$ cat src/rtl/frogger_pkg.sv
// Shared types and default constants for the frog movement input path.
package frogger_pkg;

  typedef enum logic [1:0] {
    UP    = 2'd0,
    DOWN  = 2'd1,
    LEFT  = 2'd2,
    RIGHT = 2'd3
  } dir_t;

  typedef enum logic [1:0] {
    IDLE    = 2'd0,
    OFFER   = 2'd1,
    LOCKOUT = 2'd2
  } arb_state_t;

  localparam int DEF_SYNC_STAGES    = 2;
  localparam int DEF_LOCKOUT_CYCLES = 8;

endpackage

$ cat src/rtl/key_sync_edge.sv
// One-key metastability synchronizer followed by a rising-edge detector.
module key_sync_edge
  import frogger_pkg::*;
#(
  parameter int SYNC_STAGES = DEF_SYNC_STAGES
) (
  input  logic clk,
  input  logic reset,
  input  logic key,
  output logic level,
  output logic rise
);

  logic [SYNC_STAGES-1:0] sync_p;
  logic                   prev;

  always_ff @(posedge clk or negedge reset) begin
    if (!reset) begin
      sync_p <= '0;
      prev   <= 1'b0;
    end else begin
      sync_p <= {sync_p[SYNC_STAGES-2:0], key};
      prev   <= sync_p[SYNC_STAGES-1];
    end
  end

  assign level = sync_p[SYNC_STAGES-1];
  assign rise  = level & ~prev;

endmodule

$ cat src/rtl/move_arbiter.sv
// Synchronizes direction keys, latches presses as pending requests and grants them
// round-robin with a post-move lockout. Define AUTOREPEAT_EN for held-key repeats.
module move_arbiter
  import frogger_pkg::*;
#(
  parameter int NUM_KEYS       = 4,
  parameter int SYNC_STAGES    = DEF_SYNC_STAGES,
  parameter int LOCKOUT_CYCLES = DEF_LOCKOUT_CYCLES,
  parameter int REPEAT_CYCLES  = 16
) (
  input  logic                        clk,
  input  logic                        reset,
  input  logic [NUM_KEYS-1:0]         key_in,
  input  logic                        move_ready,
  output logic                        move_valid,
  output logic [$clog2(NUM_KEYS)-1:0] move_dir,
  output logic                        busy,
  output logic [NUM_KEYS-1:0]         pending
);

  localparam int DIR_W   = $clog2(NUM_KEYS);
  localparam int CNT_MAX = (LOCKOUT_CYCLES > REPEAT_CYCLES) ? LOCKOUT_CYCLES : REPEAT_CYCLES;
  localparam int CNT_W   = (CNT_MAX < 1) ? 1 : $clog2(CNT_MAX + 1);

  logic [NUM_KEYS-1:0] level;
  logic [NUM_KEYS-1:0] rise;
  logic [NUM_KEYS-1:0] set_req;
  logic [NUM_KEYS-1:0] clr_mask;
  logic                accept;
  logic [DIR_W-1:0]    rr_ptr;
  logic [DIR_W-1:0]    grant_idx;
  logic [DIR_W-1:0]    cand;
  logic [CNT_W-1:0]    cnt;
  arb_state_t          state;

  for (genvar k = 0; k < NUM_KEYS; k++) begin : g_key
    key_sync_edge #(
      .SYNC_STAGES(SYNC_STAGES)
    ) u_sync (
      .clk  (clk),
      .reset(reset),
      .key  (key_in[k]),
      .level(level[k]),
      .rise (rise[k])
    );
  end

`ifdef AUTOREPEAT_EN
  localparam logic [CNT_W-1:0] REP_RELOAD = CNT_W'(REPEAT_CYCLES - 1);

  logic [CNT_W-1:0]    rep_cnt [NUM_KEYS];
  logic [NUM_KEYS-1:0] rep_fire;

  // A held key re-requests every REPEAT_CYCLES; the press edge itself restarts the period.
  for (genvar k = 0; k < NUM_KEYS; k++) begin : g_rep
    assign rep_fire[k] = level[k] & ~rise[k] & (rep_cnt[k] == '0);

    always_ff @(posedge clk or negedge reset) begin
      if (!reset) begin
        rep_cnt[k] <= '0;
      end else if (!level[k]) begin
        rep_cnt[k] <= '0;
      end else if (rise[k] || rep_fire[k]) begin
        rep_cnt[k] <= REP_RELOAD;
      end else begin
        rep_cnt[k] <= rep_cnt[k] - CNT_W'(1);
      end
    end
  end

  assign set_req = rise | rep_fire;
`else
  assign set_req = rise;
`endif

  assign accept = move_valid & move_ready;

  always_comb begin
    clr_mask = '0;
    if (accept) clr_mask[move_dir] = 1'b1;
  end

  // Set beats clear so a press landing on its own accept cycle is not dropped.
  always_ff @(posedge clk or negedge reset) begin
    if (!reset) pending <= '0;
    else        pending <= (pending & ~clr_mask) | set_req;
  end

  // Walk downward so the lowest offset from rr_ptr is the last (winning) assignment.
  always_comb begin
    grant_idx = rr_ptr;
    cand      = '0;
    for (int i = NUM_KEYS - 1; i >= 0; i--) begin
      cand = DIR_W'((int'(rr_ptr) + i) % NUM_KEYS);
      if (pending[cand]) grant_idx = cand;
    end
  end

  always_ff @(posedge clk or negedge reset) begin
    if (!reset) begin
      state      <= IDLE;
      move_valid <= 1'b0;
      move_dir   <= '0;
      busy       <= 1'b0;
      rr_ptr     <= '0;
      cnt        <= '0;
    end else begin
      case (state)
        IDLE: begin
          if (|pending) begin
            move_dir   <= grant_idx;
            move_valid <= 1'b1;
            busy       <= 1'b1;
            state      <= OFFER;
          end
        end
        OFFER: begin
          if (move_ready) begin
            move_valid <= 1'b0;
            rr_ptr     <= DIR_W'((int'(move_dir) + 1) % NUM_KEYS);
            if (LOCKOUT_CYCLES > 0) begin
              cnt   <= CNT_W'(LOCKOUT_CYCLES - 1);
              state <= LOCKOUT;
            end else begin
              busy  <= 1'b0;
              state <= IDLE;
            end
          end
        end
        LOCKOUT: begin
          if (cnt == '0) begin
            busy  <= 1'b0;
            state <= IDLE;
          end else begin
            cnt <= cnt - CNT_W'(1);
          end
        end
        default: begin
          move_valid <= 1'b0;
          busy       <= 1'b0;
          state      <= IDLE;
        end
      endcase
    end
  end

endmodule

$ cat config.mk
export PLATFORM = asap7
export DESIGN_NAME = move_arbiter
export DESIGN_NICKNAME = d
export VERILOG_FILES = /design/src/rtl/frogger_pkg.sv /design/src/rtl/key_sync_edge.sv /design/src/rtl/move_arbiter.sv
export SDC_FILE = /design/constraint.sdc
export NUM_CORES = 1
export LEC_CHECK = 0
export ABC_AREA = 1
export ABC_CLOCK_PERIOD_IN_PS = 360
export BUFFER_PORTS_ARGS = -buffer_cell BUFx4_ASAP7_75t_R
export CAP_MARGIN = 10
export CORE_ASPECT_RATIO = 0.8
export CORE_MARGIN = 1
export CORE_UTILIZATION = 53
export CORNER = WC
export CTS_CLUSTER_SIZE = 8
export DETAILED_ROUTE_END_ITERATION = 12
export PLACE_DENSITY = 0.77
export SYNTH_ARGS = -nofsm -noshare
export SYNTH_HDL_FRONTEND = slang
export SYNTH_SLANG_ARGS = --single-unit
$ cat constraint.sdc
# times in ps, capacitances in fF
create_clock -name clk -period 360 [get_ports clk]
set_clock_uncertainty 15 [all_clocks]
set_input_delay 54 -clock clk [delete_from_list [all_inputs] [get_ports clk]]
set_output_delay 54 -clock clk [all_outputs]
set_load 5 [all_outputs]
==> impl_results.md, run 1 <==
- Delay-heaviest family, CP: flip-flops
- Slew @ Worst Pin: 188 ps
- DRT Pass-1 Iters: 2
- Crit path DAT: 434 ps
- Largest family of logic cells by synthesized area: simple AND/OR/NAND/NOR gates
- Global route overflow: 0
- CTS max path bufs: 2
- Final setup margin: -42.1 ps
- Worst Hold Class: in -> reg
- Clock share of power: 0.100
- Hold Startpoint: move_ready
- Status: complete, but fails checks
- Vias/cell: 5.49
- R2R Setup Slk: -42 ps
- Post-layout min period: 402 ps
- Seq pwr share: 0.241
- Die ar.: 70.1 um^2
- Buf/Inv on CP: 2
- Starting Density: 0.562
- First-pass GRT wire length: 641 um
- Routability cong.: 0.535
- Main synth FF type: DFFASRHQNx1
- Port bufs: 14
- Setup crit end kind: flip-flop
- Synth area leader: DFFASRHQNx1
- Compound-Gate Fraction of Synth Area: 0.164
- Vias in the first global route: 1523
- Area added between synthesis and finish: 40.5%
- Fraction of layout cells with a size suffix above 1: 0.366
- Crit-path slowest cell: DFFASRHQNx1
- Post-Syn Instances: 147
- Power, Total: 0.472 mW
- Critical Path Fanout Max: 7
- Via count: 1571
- Worst IR Drop VDD: 5030 uV
- All-Layer GR Usage: 0.0744
- Core footprint: 38.2 um^2
- Post-synth top area share: 0.512
- Top-Level Pins: 15
- Failing checks: setup timing
- CTS Buf Count: 5
- Fin nets: 252
- Internal: 0.263 mW
- Data required time of the worst path: 392 ps
- Post-synthesis register bit count: 29
- RR Startpoint: rr_ptr[0]$_DFFE_PN0P_
- Die Height: 7.69 um
- Net Sw Power: 0.208 mW
- Total inserted antenna cells: 0
- Synthesized-area fraction occupied by adder cells: 0
- Clock root cell: BUFx2
- Post-Route WL: 390 um
- Multi-input gate area: 8.65 um^2
- Htree depth: 2
- DRT iter0 DRCs: 8
- Maxcap violations: 0
- Most common cell in the netlist: DFFASRHQNx1
- Hold depth: 3
- R2R Path End: move_dir[0]$_DFFE_PN0P_
- Net Sw Frac: 0.442
- Max incr delay on CP: 100 ps
- Largest net degree at the start of global routing: 30
- Post-route ant nets: 0
- Sequential area share after synthesis: 0.512
- Worst rel slew slack: 0.414
- CP Cell Sequence: BUFx6f, XOR2x2, INVx2, NOR2x1, NOR2x1, OAI21x1, NAND3x1, NAND2x1, AOI21x1
- Synth warn: 1
- CP dominant cell by count: NOR2x1
- DR WL/cell: 1.36 um
- CTS tree: built
- Reg2Reg Depth: 9
- Number of placement rows: 20
- Comb power frac: 0.659
- Final Max Tran Viols: 0
- Remaining routing DRC violations: 0
- Fin crit share: 1.12
- Syn Std Cell Area: 21.5 um^2
- Fmax: 2490 MHz
- Fraction of registers with async set/reset: 1.00
- Pwr dens: 15700 nW/um^2
- Distinct cells, synth: 24
- Synth cell count leaders: DFFASRHQNx1 (29), INVx1 (28), NOR2x1 (22), OAI21x1 (15), NAND2x1 (11)
- RSZ-0062 raised after global routing: yes
- Simple-gate share of the synthesized area: 0.213
- Placed insts: 257
- Clock latency on the worst-skew pair: 75 ps
- XOR/XNOR Fraction of Synth Area: 0.0224
- Lkg Pwr: 300 nW
- Final Setup Violations: 8
- Post-DP HPWL: 284 um
- Final hold violations: 0
- CTS clk-pin slew, worst paths: 46 ps
- WHS Endpoint: state[0]$_DFFE_PN0P_
- Non-filler cells, final: 286
- # clock sinks: 29
- Seq. cell area: 11.0 um^2
- Largest cells by area after synthesis: DFFASRHQNx1 (51%), NOR2x1 (9.0%), OAI21x1 (8.2%)
- Nature of the critical path startpoint: flip-flop
- Critical path class: reg -> reg
- Number of fill cells: 185
- Synth Area per Inst: 0.146 um^2
- Die span in x: 9.11 um
metal layers:
layer | wire, um | track usage | vias to the layer above | share of wire
M5 | 7 | 0.0218 | 0 | 0.018
M3 | 202 | 0.153 | 63 | 0.52
M7 | 0 | 0 | - | 0
M4 | 35 | 0.0312 | 10 | 0.090
M2 | 145 | 0.159 | 872 | 0.37
M6 | 0 | 0 | 0 | 0
M1 | - | - | 626 | -
logic make-up after synthesis:
family                 after synthesis
AO/OA/AOI/OAI                       31
XOR/XNOR                             3
buffers and inverters               33
flip-flops                          29
other                                1
AND/OR/NAND/NOR                     50
through the flow:
step	setup TNS [ps]	area, um^2	util	setup slack, ps	hold WS [ps]
floorplan	-120	22.7	-	-46.9	10.8
global placement	-82.1	27.3	0.716	-36.5	53.7
detailed placement	-126	27.3	0.716	-46.8	55.2
CTS	-117	29.4	0.771	-39.7	5.20
global route	-309	30.2	0.789	-52.9	3.14
finish	-189	30.2	0.789	-42.1	7.43
worst max path at each step:
stage | startpoint | end | slack, ps | cells past startpoint
2_1_floorplan | cnt[1]$_DFFE_PN0P_ | cnt[1]$_DFFE_PN0P_ | -47 | 8
3_3_place_gp | rr_ptr[0]$_DFFE_PN0P_ | move_dir[1]$_DFFE_PN0P_ | -37 | 9
3_5_place_dp | rr_ptr[0]$_DFFE_PN0P_ | move_dir[1]$_DFFE_PN0P_ | -47 | 9
4_1_cts | rr_ptr[0]$_DFFE_PN0P_ | move_dir[1]$_DFFE_PN0P_ | -40 | 9
5_1_grt | rr_ptr[0]$_DFFE_PN0P_ | move_dir[1]$_DFFE_PN0P_ | -53 | 9
6_report | rr_ptr[0]$_DFFE_PN0P_ | move_dir[0]$_DFFE_PN0P_ | -42 | 9
flip-flops by register name, indices dropped and copies added (netlist names):
signal               count
cnt                      5
pending                  4
state                    2
g_key.u_sync.sync_p      8
busy                     1
move_dir                 2
rr_ptr                   2
g_key.u_sync.prev        4
move_valid               1
final cells by class:
type                    instances  area share
inverters                      31      0.0508
flip-flops and latches         29       0.365
repair buffers                 65       0.194
clock inverters                 2     0.00532
multi-input cells              84       0.287
clock buffers                   6      0.0179
well taps                      40      0.0387
tie cells                      29      0.0421
worst min-delay path, stage by stage:
cell     delay, ps
BUFx4           28
OR3x1           30
NAND2x1         15
what timing repair did:
action / CTS / global route
setup buffers: 6 / 6
gates resized for setup: 12 / 13
endpoints found under the setup margin: 11 / 11
hold endpoints to repair: 33 / 0
hold buffers: 10 / 0
gates cloned: 0 / 0
pin swaps: 2 / 2
placed cells by master, fill, tap and decap left out:
master	instances
AND4x1	1
DFFASRHQNx1	29
BUFx4f	1
AOI22x1	1
NAND3x1	1
NAND2x1	11
OAI21x1	15
INVx6	1
INVx5	1
AND3x1	2
OAI22x1	1
INVx3	1
OA21x2	2
BUFx4	11
BUFx2	43
BUFx3	6
AND2x2	5
INVx1	26
AOI21x1	2
AO21x1	6
NOR2x1	21
AO22x1	4
INVx4	1
TIEHIx1	29
XOR2x2	3
BUFx6f	9
OR4x1	4
INVx2	3
OR3x1	3
BUFx8	1
NOR2x2	2
power groups by stage:
stage	clock (mW)	combinational (mW)	sequential [mW]
finish	0.0472	0.311	0.114
global route	0.0502	0.325	0.115
CTS	0.0479	0.297	0.114
detailed placement	0	0.280	0.118
global placement	0	0.274	0.117
floorplan	0	0.205	0.117
Note: power is estimated with default switching activity, not from simulation.
==> run 2: changes to the inputs <==
--- a/config.mk
+++ b/config.mk
@@ -16,6 +16,7 @@
 export CTS_CLUSTER_SIZE = 8
 export DETAILED_ROUTE_END_ITERATION = 12
 export PLACE_DENSITY = 0.77
+export SKIP_LAST_GASP = 1
 export SYNTH_ARGS = -nofsm -noshare
 export SYNTH_HDL_FRONTEND = slang
 export SYNTH_SLANG_ARGS = --single-unit
==> run 2 against run 1 <==
The flow still finishes with violations (setup timing). Global-route usage unchanged. Critical endpoint unchanged. Largest cell class unchanged. Worst hold slack got worse by 2.2 ps. Critical path type unchanged. Routed wire length decreased by 3.3%. Cell count unchanged. Combinational power decreased by 1%. Power decreased by 0.79%. Critical path depth unchanged. Highest routed layer unchanged. Flip-flop and latch count unchanged.
==> impl_results.md, run 2 (synthesis results as in run 1) <==
- Worst rel slew slack: 0.412
- Routed wl M4: 34 um
- First-pass GRT wire length: 641 um
- Failing checks: setup timing
- Buf/Inv on CP: 2
- Nature of the critical path startpoint: flip-flop
- R2R Path End: move_dir[0]$_DFFE_PN0P_
- Biggest register: g_key.u_sync.sync_p
- Wl on M2: 141 um
- Clock latency on the worst-skew pair: 76 ps
- Core footprint: 38.2 um^2
- DR WL/cell: 1.32 um
- Via count: 1556
- Final core utilization: 0.785
- Final Setup Violations: 7
- CTS tree: built
- Fmax: 2500 MHz
- RR Startpoint: rr_ptr[0]$_DFFE_PN0P_
- DRT iter0 DRCs: 28
- Largest net degree at the start of global routing: 30
- Crit path DAT: 432 ps
- Port bufs: 14
- Reg2Reg Depth: 9
- Post-Route WL: 377 um
- Starting Density: 0.562
- Status: complete, but fails checks
- Routability cong.: 0.535
- Hold depth: 3
- Remaining routing DRC violations: 0
- Max FFs per register: 8
- Lkg Pwr: 295 nW
- Maxcap violations: 0
- Data required time of the worst path: 392 ps
- Commonest cells after routing, fill and taps aside: BUFx2 (45), DFFASRHQNx1 (29), TIEHIx1 (29), INVx1 (26), NOR2x1 (21)
- Clock root cell: BUFx2
- Vias in the first global route: 1523
- Worst hold slack: 5.20 ps
- Hold Startpoint: move_ready
- Fraction of layout cells with a size suffix above 1: 0.366
- Top-Level Pins: 15
- Area added between synthesis and finish: 39.8%
- R2R Setup Slk: -40 ps
- Pwr dens: 15600 nW/um^2
- Fin crit share: 1.11
- Setup TNS: -154 ps
- Die span in x: 9.11 um
- Final hold violations: 0
- Worst IR Drop VDD: 4980 uV
- DRT Pass-1 Iters: 3
- Critical path class: reg -> reg
- Global route overflow: 0
- Number of placement rows: 20
- M3 Wirelength: 193 um
- Top sig layer: M5
- Critical Path Fanout Max: 7
- CTS Buf Count: 5
- Crit-path slowest cell: DFFASRHQNx1
- CTS max path bufs: 2
- Number of fill cells: 183
- Final Max Tran Viols: 0
- CP dominant cell by count: NOR2x1
- Htree depth: 2
- Post-layout min period: 400 ps
- Die Height: 7.69 um
- Leading cell type in the layout, fill and taps excluded: BUFx2
- All-Layer GR Usage: 0.0744
- Final setup margin: -39.5 ps
- Die ar.: 70.1 um^2
- Delay-heaviest family, CP: flip-flops
- Fin nets: 252
- Total inserted antenna cells: 0
- Vias/cell: 5.44
- Post-route ant nets: 0
- Setup Slack @ Placement: -46.8 ps
- # clock sinks: 29
- Power, Total: 0.468 mW
- Top Registers: g_key.u_sync.sync_p: 8 flops, cnt: 5 flops
- Max incr delay on CP: 100 ps
- WHS Endpoint: state[0]$_DFFE_PN0P_
- CTS clk-pin slew, worst paths: 48 ps
- CP Cell Sequence: BUFx6f, XOR2x2, INVx2, NOR2x1, NOR2x1, OAI21x1, NAND3x1, NAND2x1, AOI21x1
- Worst Hold Class: in -> reg
- RSZ-0062 raised after global routing: yes
- Slew @ Worst Pin: 188 ps
- Setup crit end kind: flip-flop
- Post-DP HPWL: 284 um
==> run 2: cell types whose count changed in the layout (fill, tap and decap cells not counted) <==
cell | before | now
BUFx6f | 9 | 7
BUFx2 | 43 | 45
==> run 2: worst max path at each step <==
stage          slack [ps]             startpoint  cells after the start                 endpoint
2_1_floorplan         -47     cnt[1]$_DFFE_PN0P_                      8       cnt[1]$_DFFE_PN0P_
3_3_place_gp          -37  rr_ptr[0]$_DFFE_PN0P_                      9  move_dir[1]$_DFFE_PN0P_
3_5_place_dp          -47  rr_ptr[0]$_DFFE_PN0P_                      9  move_dir[1]$_DFFE_PN0P_
4_1_cts               -40  rr_ptr[0]$_DFFE_PN0P_                      9  move_dir[1]$_DFFE_PN0P_
5_1_grt               -53  rr_ptr[0]$_DFFE_PN0P_                      9  move_dir[1]$_DFFE_PN0P_
6_report              -40  rr_ptr[0]$_DFFE_PN0P_                      9  move_dir[0]$_DFFE_PN0P_
==> run 2: layer usage <==
layer,global-route usage,up-vias
M4,0.0312,14
M7,0,-
M2,0.159,842
M5,0.0218,0
M1,-,626
M6,0,0
M3,0.153,74
==> run 2: where the power goes <==
part | switching, mW | internal [mW]
clock network | 0.0270 | 0.0204
registers | 0.0167 | 0.0966
logic | 0.164 | 0.144
==> run 2: through the flow <==
step | instance area [um^2] | std cells
after floorplan | 22.7 | 175
after global placement | 27.3 | 257
after detailed placement | 27.3 | 257
after CTS | 29.4 | 281
after global routing | 30.0 | 286
final | 30.0 | 286
==> run 2: repair_timing <==
action                                  4_1_cts  5_1_grt
endpoints found under the hold margin        33        0
endpoints found under the setup margin       11       11
setup buffers                                 6        6
gates cloned                                  0        0
hold buffers                                 10        0
resized for setup                            12        8
pin swaps                                     2        2
==> run 2: layout make-up <==
cell class / instances / area (um^2) / share of cell area
multi-input cells: 84 / 8.65 / 0.288
well taps: 40 / 1.17 / 0.0389
clock inverters: 2 / 0.160 / 0.00535
tie cells: 29 / 1.27 / 0.0423
clock buffers: 6 / 0.539 / 0.0180
flip-flops and latches: 29 / 11.0 / 0.366
inverters: 31 / 1.53 / 0.0510
repair buffers: 65 / 5.70 / 0.190
==> run 2: worst reg2reg max path, stage delays in order (launching register included) <==
cell and delay [ps]:
DFFASRHQNx1 100, BUFx6f 41, XOR2x2 65, INVx2 26, NOR2x1 23, NOR2x1 23, OAI21x1 22, NAND3x1 22
NAND2x1 18, AOI21x1 19
==> run 3: changes to the inputs <==
--- a/config.mk
+++ b/config.mk
@@ -11,11 +11,10 @@
 export CAP_MARGIN = 10
 export CORE_ASPECT_RATIO = 0.8
 export CORE_MARGIN = 1
-export CORE_UTILIZATION = 53
+export CORE_UTILIZATION = 28
 export CORNER = WC
 export CTS_CLUSTER_SIZE = 8
 export DETAILED_ROUTE_END_ITERATION = 12
-export PLACE_DENSITY = 0.77
 export SKIP_LAST_GASP = 1
 export SYNTH_ARGS = -nofsm -noshare
 export SYNTH_HDL_FRONTEND = slang
==> run 3 against run 2 <==
The run still ends with setup timing unresolved. Maximum frequency rose by 0.11%. Sequential power about the same. Worst hold slack improved by 2.3 ps. Clock-buffer cell count unchanged. Via count unchanged. Power grew 1.4%. Cell count up 7.3%. Routed wire length decreased by 1.9%. Critical path depth decreased by 2. Register-to-register slack hardly changed. Clock power about the same.
==> impl_results.md, run 3 (synthesis results as in run 1) <==
- Port bufs: 14
- M3 Wirelength: 187 um
- Failing checks: setup timing
- CTS Buf Count: 5
- All-Layer GR Usage: 0.0412
- Top sig layer: M5
- Internal: 0.267 mW
- Fraction of layout cells with a size suffix above 1: 0.394
- Routed wl M4: 22 um
- Remaining routing DRC violations: 0
- Comb power frac: 0.662
- Max incr delay on CP: 100 ps
- Worst rel slew slack: 0.409
- Wl on M2: 150 um
- Slew @ Worst Pin: 189 ps
- Fin nets: 257
- Largest net degree at the start of global routing: 30
- Clock latency on the worst-skew pair: 75 ps
- Clock share of power: 0.100
- Clock root cell: BUFx2
- Pwr dens: 15400 nW/um^2
- DR WL/cell: 1.21 um
- CP dominant cell by count: OAI21x1
- RR Startpoint: rr_ptr[0]$_DFFE_PN0P_
- Htree depth: 2
- Non-filler cells, final: 307
- Critical Path Start: rr_ptr[0]$_DFFE_PN0P_
- Number of placement rows: 28
- Worst Hold Class: in -> reg
- CTS clk-pin slew, worst paths: 45 ps
- Die ar.: 116 um^2
- Data required time of the worst path: 391 ps
- Global route overflow: 0
- Setup Slack @ Placement: -42.4 ps
- R2R Setup Slk: -39 ps
- CTS tree: built
- Number of fill cells: 360
- Max FFs per register: 8
- Fmax: 2510 MHz
- Placed insts: 275
- Area added between synthesis and finish: 44.0%
- Critical path class: reg -> reg
- Post-Route WL: 370 um
- First-pass GRT wire length: 611 um
- Net Sw Power: 0.208 mW
- Seq pwr share: 0.238
- RSZ-0062 raised after global routing: yes
- Top Registers: g_key.u_sync.sync_p: 8 flops, cnt: 5 flops
- Maxcap violations: 0
- CTS max path bufs: 2
- R2R Path End: move_dir[1]$_DFFE_PN0P_
- Post-layout min period: 399 ps
- Starting Density: 0.292
- Final setup margin: -39.1 ps
- Worst IR Drop VDD: 3570 uV
- Total inserted antenna cells: 0
- Core footprint: 73.5 um^2
- Crit path to: move_dir[1]$_DFFE_PN0P_
- Biggest register: g_key.u_sync.sync_p
- Vias/cell: 5.07
- Net Sw Frac: 0.438
- Lkg Pwr: 298 nW
- Crit path DAT: 431 ps
- Post-DP HPWL: 279 um
- Nature of the critical path startpoint: flip-flop
- Status: complete, but fails checks
- Vias in the first global route: 1458
- DRT Pass-1 Iters: 2
- Final Max Tran Viols: 0
- Seq. cell area: 11.0 um^2
- Post-route ant nets: 0
- Commonest cells after routing, fill and taps aside: BUFx2 (53), DFFASRHQNx1 (29), TIEHIx1 (29), INVx1 (23), NOR2x1 (21)
- Leading cell type in the layout, fill and taps excluded: BUFx2
- Top-Level Pins: 15
- CP Cell Sequence: BUFx6f, XOR2x2, BUFx2, OAI21x1, AO21x1, AND3x1, OAI21x1
- Fin crit share: 1.11
- Final core utilization: 0.421
- # clock sinks: 29
- DRT iter0 DRCs: 37
- Final Setup Violations: 5
- Via count: 1556
- Reg2Reg Depth: 7
- Die Height: 9.83 um
- Setup crit end kind: flip-flop
- Routability cong.: 0.501
- Multi-input gate area: 8.70 um^2
- Crit-path slowest cell: DFFASRHQNx1
- Die span in x: 11.8 um
- Final hold violations: 0
- Critical Path Fanout Max: 7
run 3: changes by cell type in the layout (fill, tap and decap cells not counted), sizes merged:
cell  change
BUF       +5
run 3: cell type report:
cell class | instances | share of cell area
multi-input cells | 84 | 0.282
inverters | 31 | 0.0514
flip-flops and latches | 29 | 0.356
clock buffers | 6 | 0.0175
repair buffers | 70 | 0.195
clock inverters | 2 | 0.00519
well taps | 56 | 0.0528
tie cells | 29 | 0.0410
run 3: worst min path at each step:
stage / cells past startpoint / startpoint / slack (ps) / to
2_1_floorplan: 0 / reset / 11 / busy$_DFFE_PN0P_
3_3_place_gp: 1 / g_key[1].u_sync.sync_p[0]$_DFF_PN0_ / 53 / g_key[1].u_sync.sync_p[1]$_DFF_PN0_
3_5_place_dp: 1 / g_key[2].u_sync.sync_p[0]$_DFF_PN0_ / 53 / g_key[2].u_sync.sync_p[1]$_DFF_PN0_
4_1_cts: 3 / move_ready / 6 / state[0]$_DFFE_PN0P_
5_1_grt: 3 / move_ready / 2 / state[0]$_DFFE_PN0P_
6_report: 3 / move_ready / 7 / state[0]$_DFFE_PN0P_
run 3: worst max-delay path, delay by kind of cell (launching register included):
| family | cells | cell delay (ps) |
|---|---|---|
| DFF | 1 | 100 |
| AOI/OAI and AO/OA | 3 | 71 |
| xor gates and xnor gates | 1 | 76 |
| and+or+nand+nor | 1 | 27 |
| buffers and inverters | 2 | 82 |
run 3: stage by stage:
step	setup TNS, ps	cell area (um^2)	hold slack (ps)	total power, mW
floorplan	-120	22.7	10.8	0.322
global placement	-87.5	27.9	52.8	0.396
detailed placement	-94.6	27.9	53.2	0.398
CTS	-118	30.1	5.99	0.464
global route	-193	30.9	2.02	0.495
finish	-104	30.9	7.46	0.475
run 3: what timing repair did:
item,in CTS,in global routing
setup buffers,7,7
pin swaps,3,3
endpoints found under the setup margin,10,13
hold buffers,10,0
endpoints found under the hold margin,33,0
resized for setup,8,11
run 3: metal layers:
layer,track usage,vias to the layer above
M1,-,636
M2,0.0891,863
M3,0.0811,41
M4,0.0185,16
M5,0.0132,0
M6,0,0
M7,0,-
run 3: power groups by stage:
stage	sequential, mW	clock [mW]	combinational (mW)
2_1_floorplan	0.117	0	0.205
3_3_place_gp	0.117	0	0.279
3_5_place_dp	0.117	0	0.280
4_1_cts	0.114	0.0484	0.302
5_1_grt	0.114	0.0503	0.330
6_report	0.113	0.0473	0.314
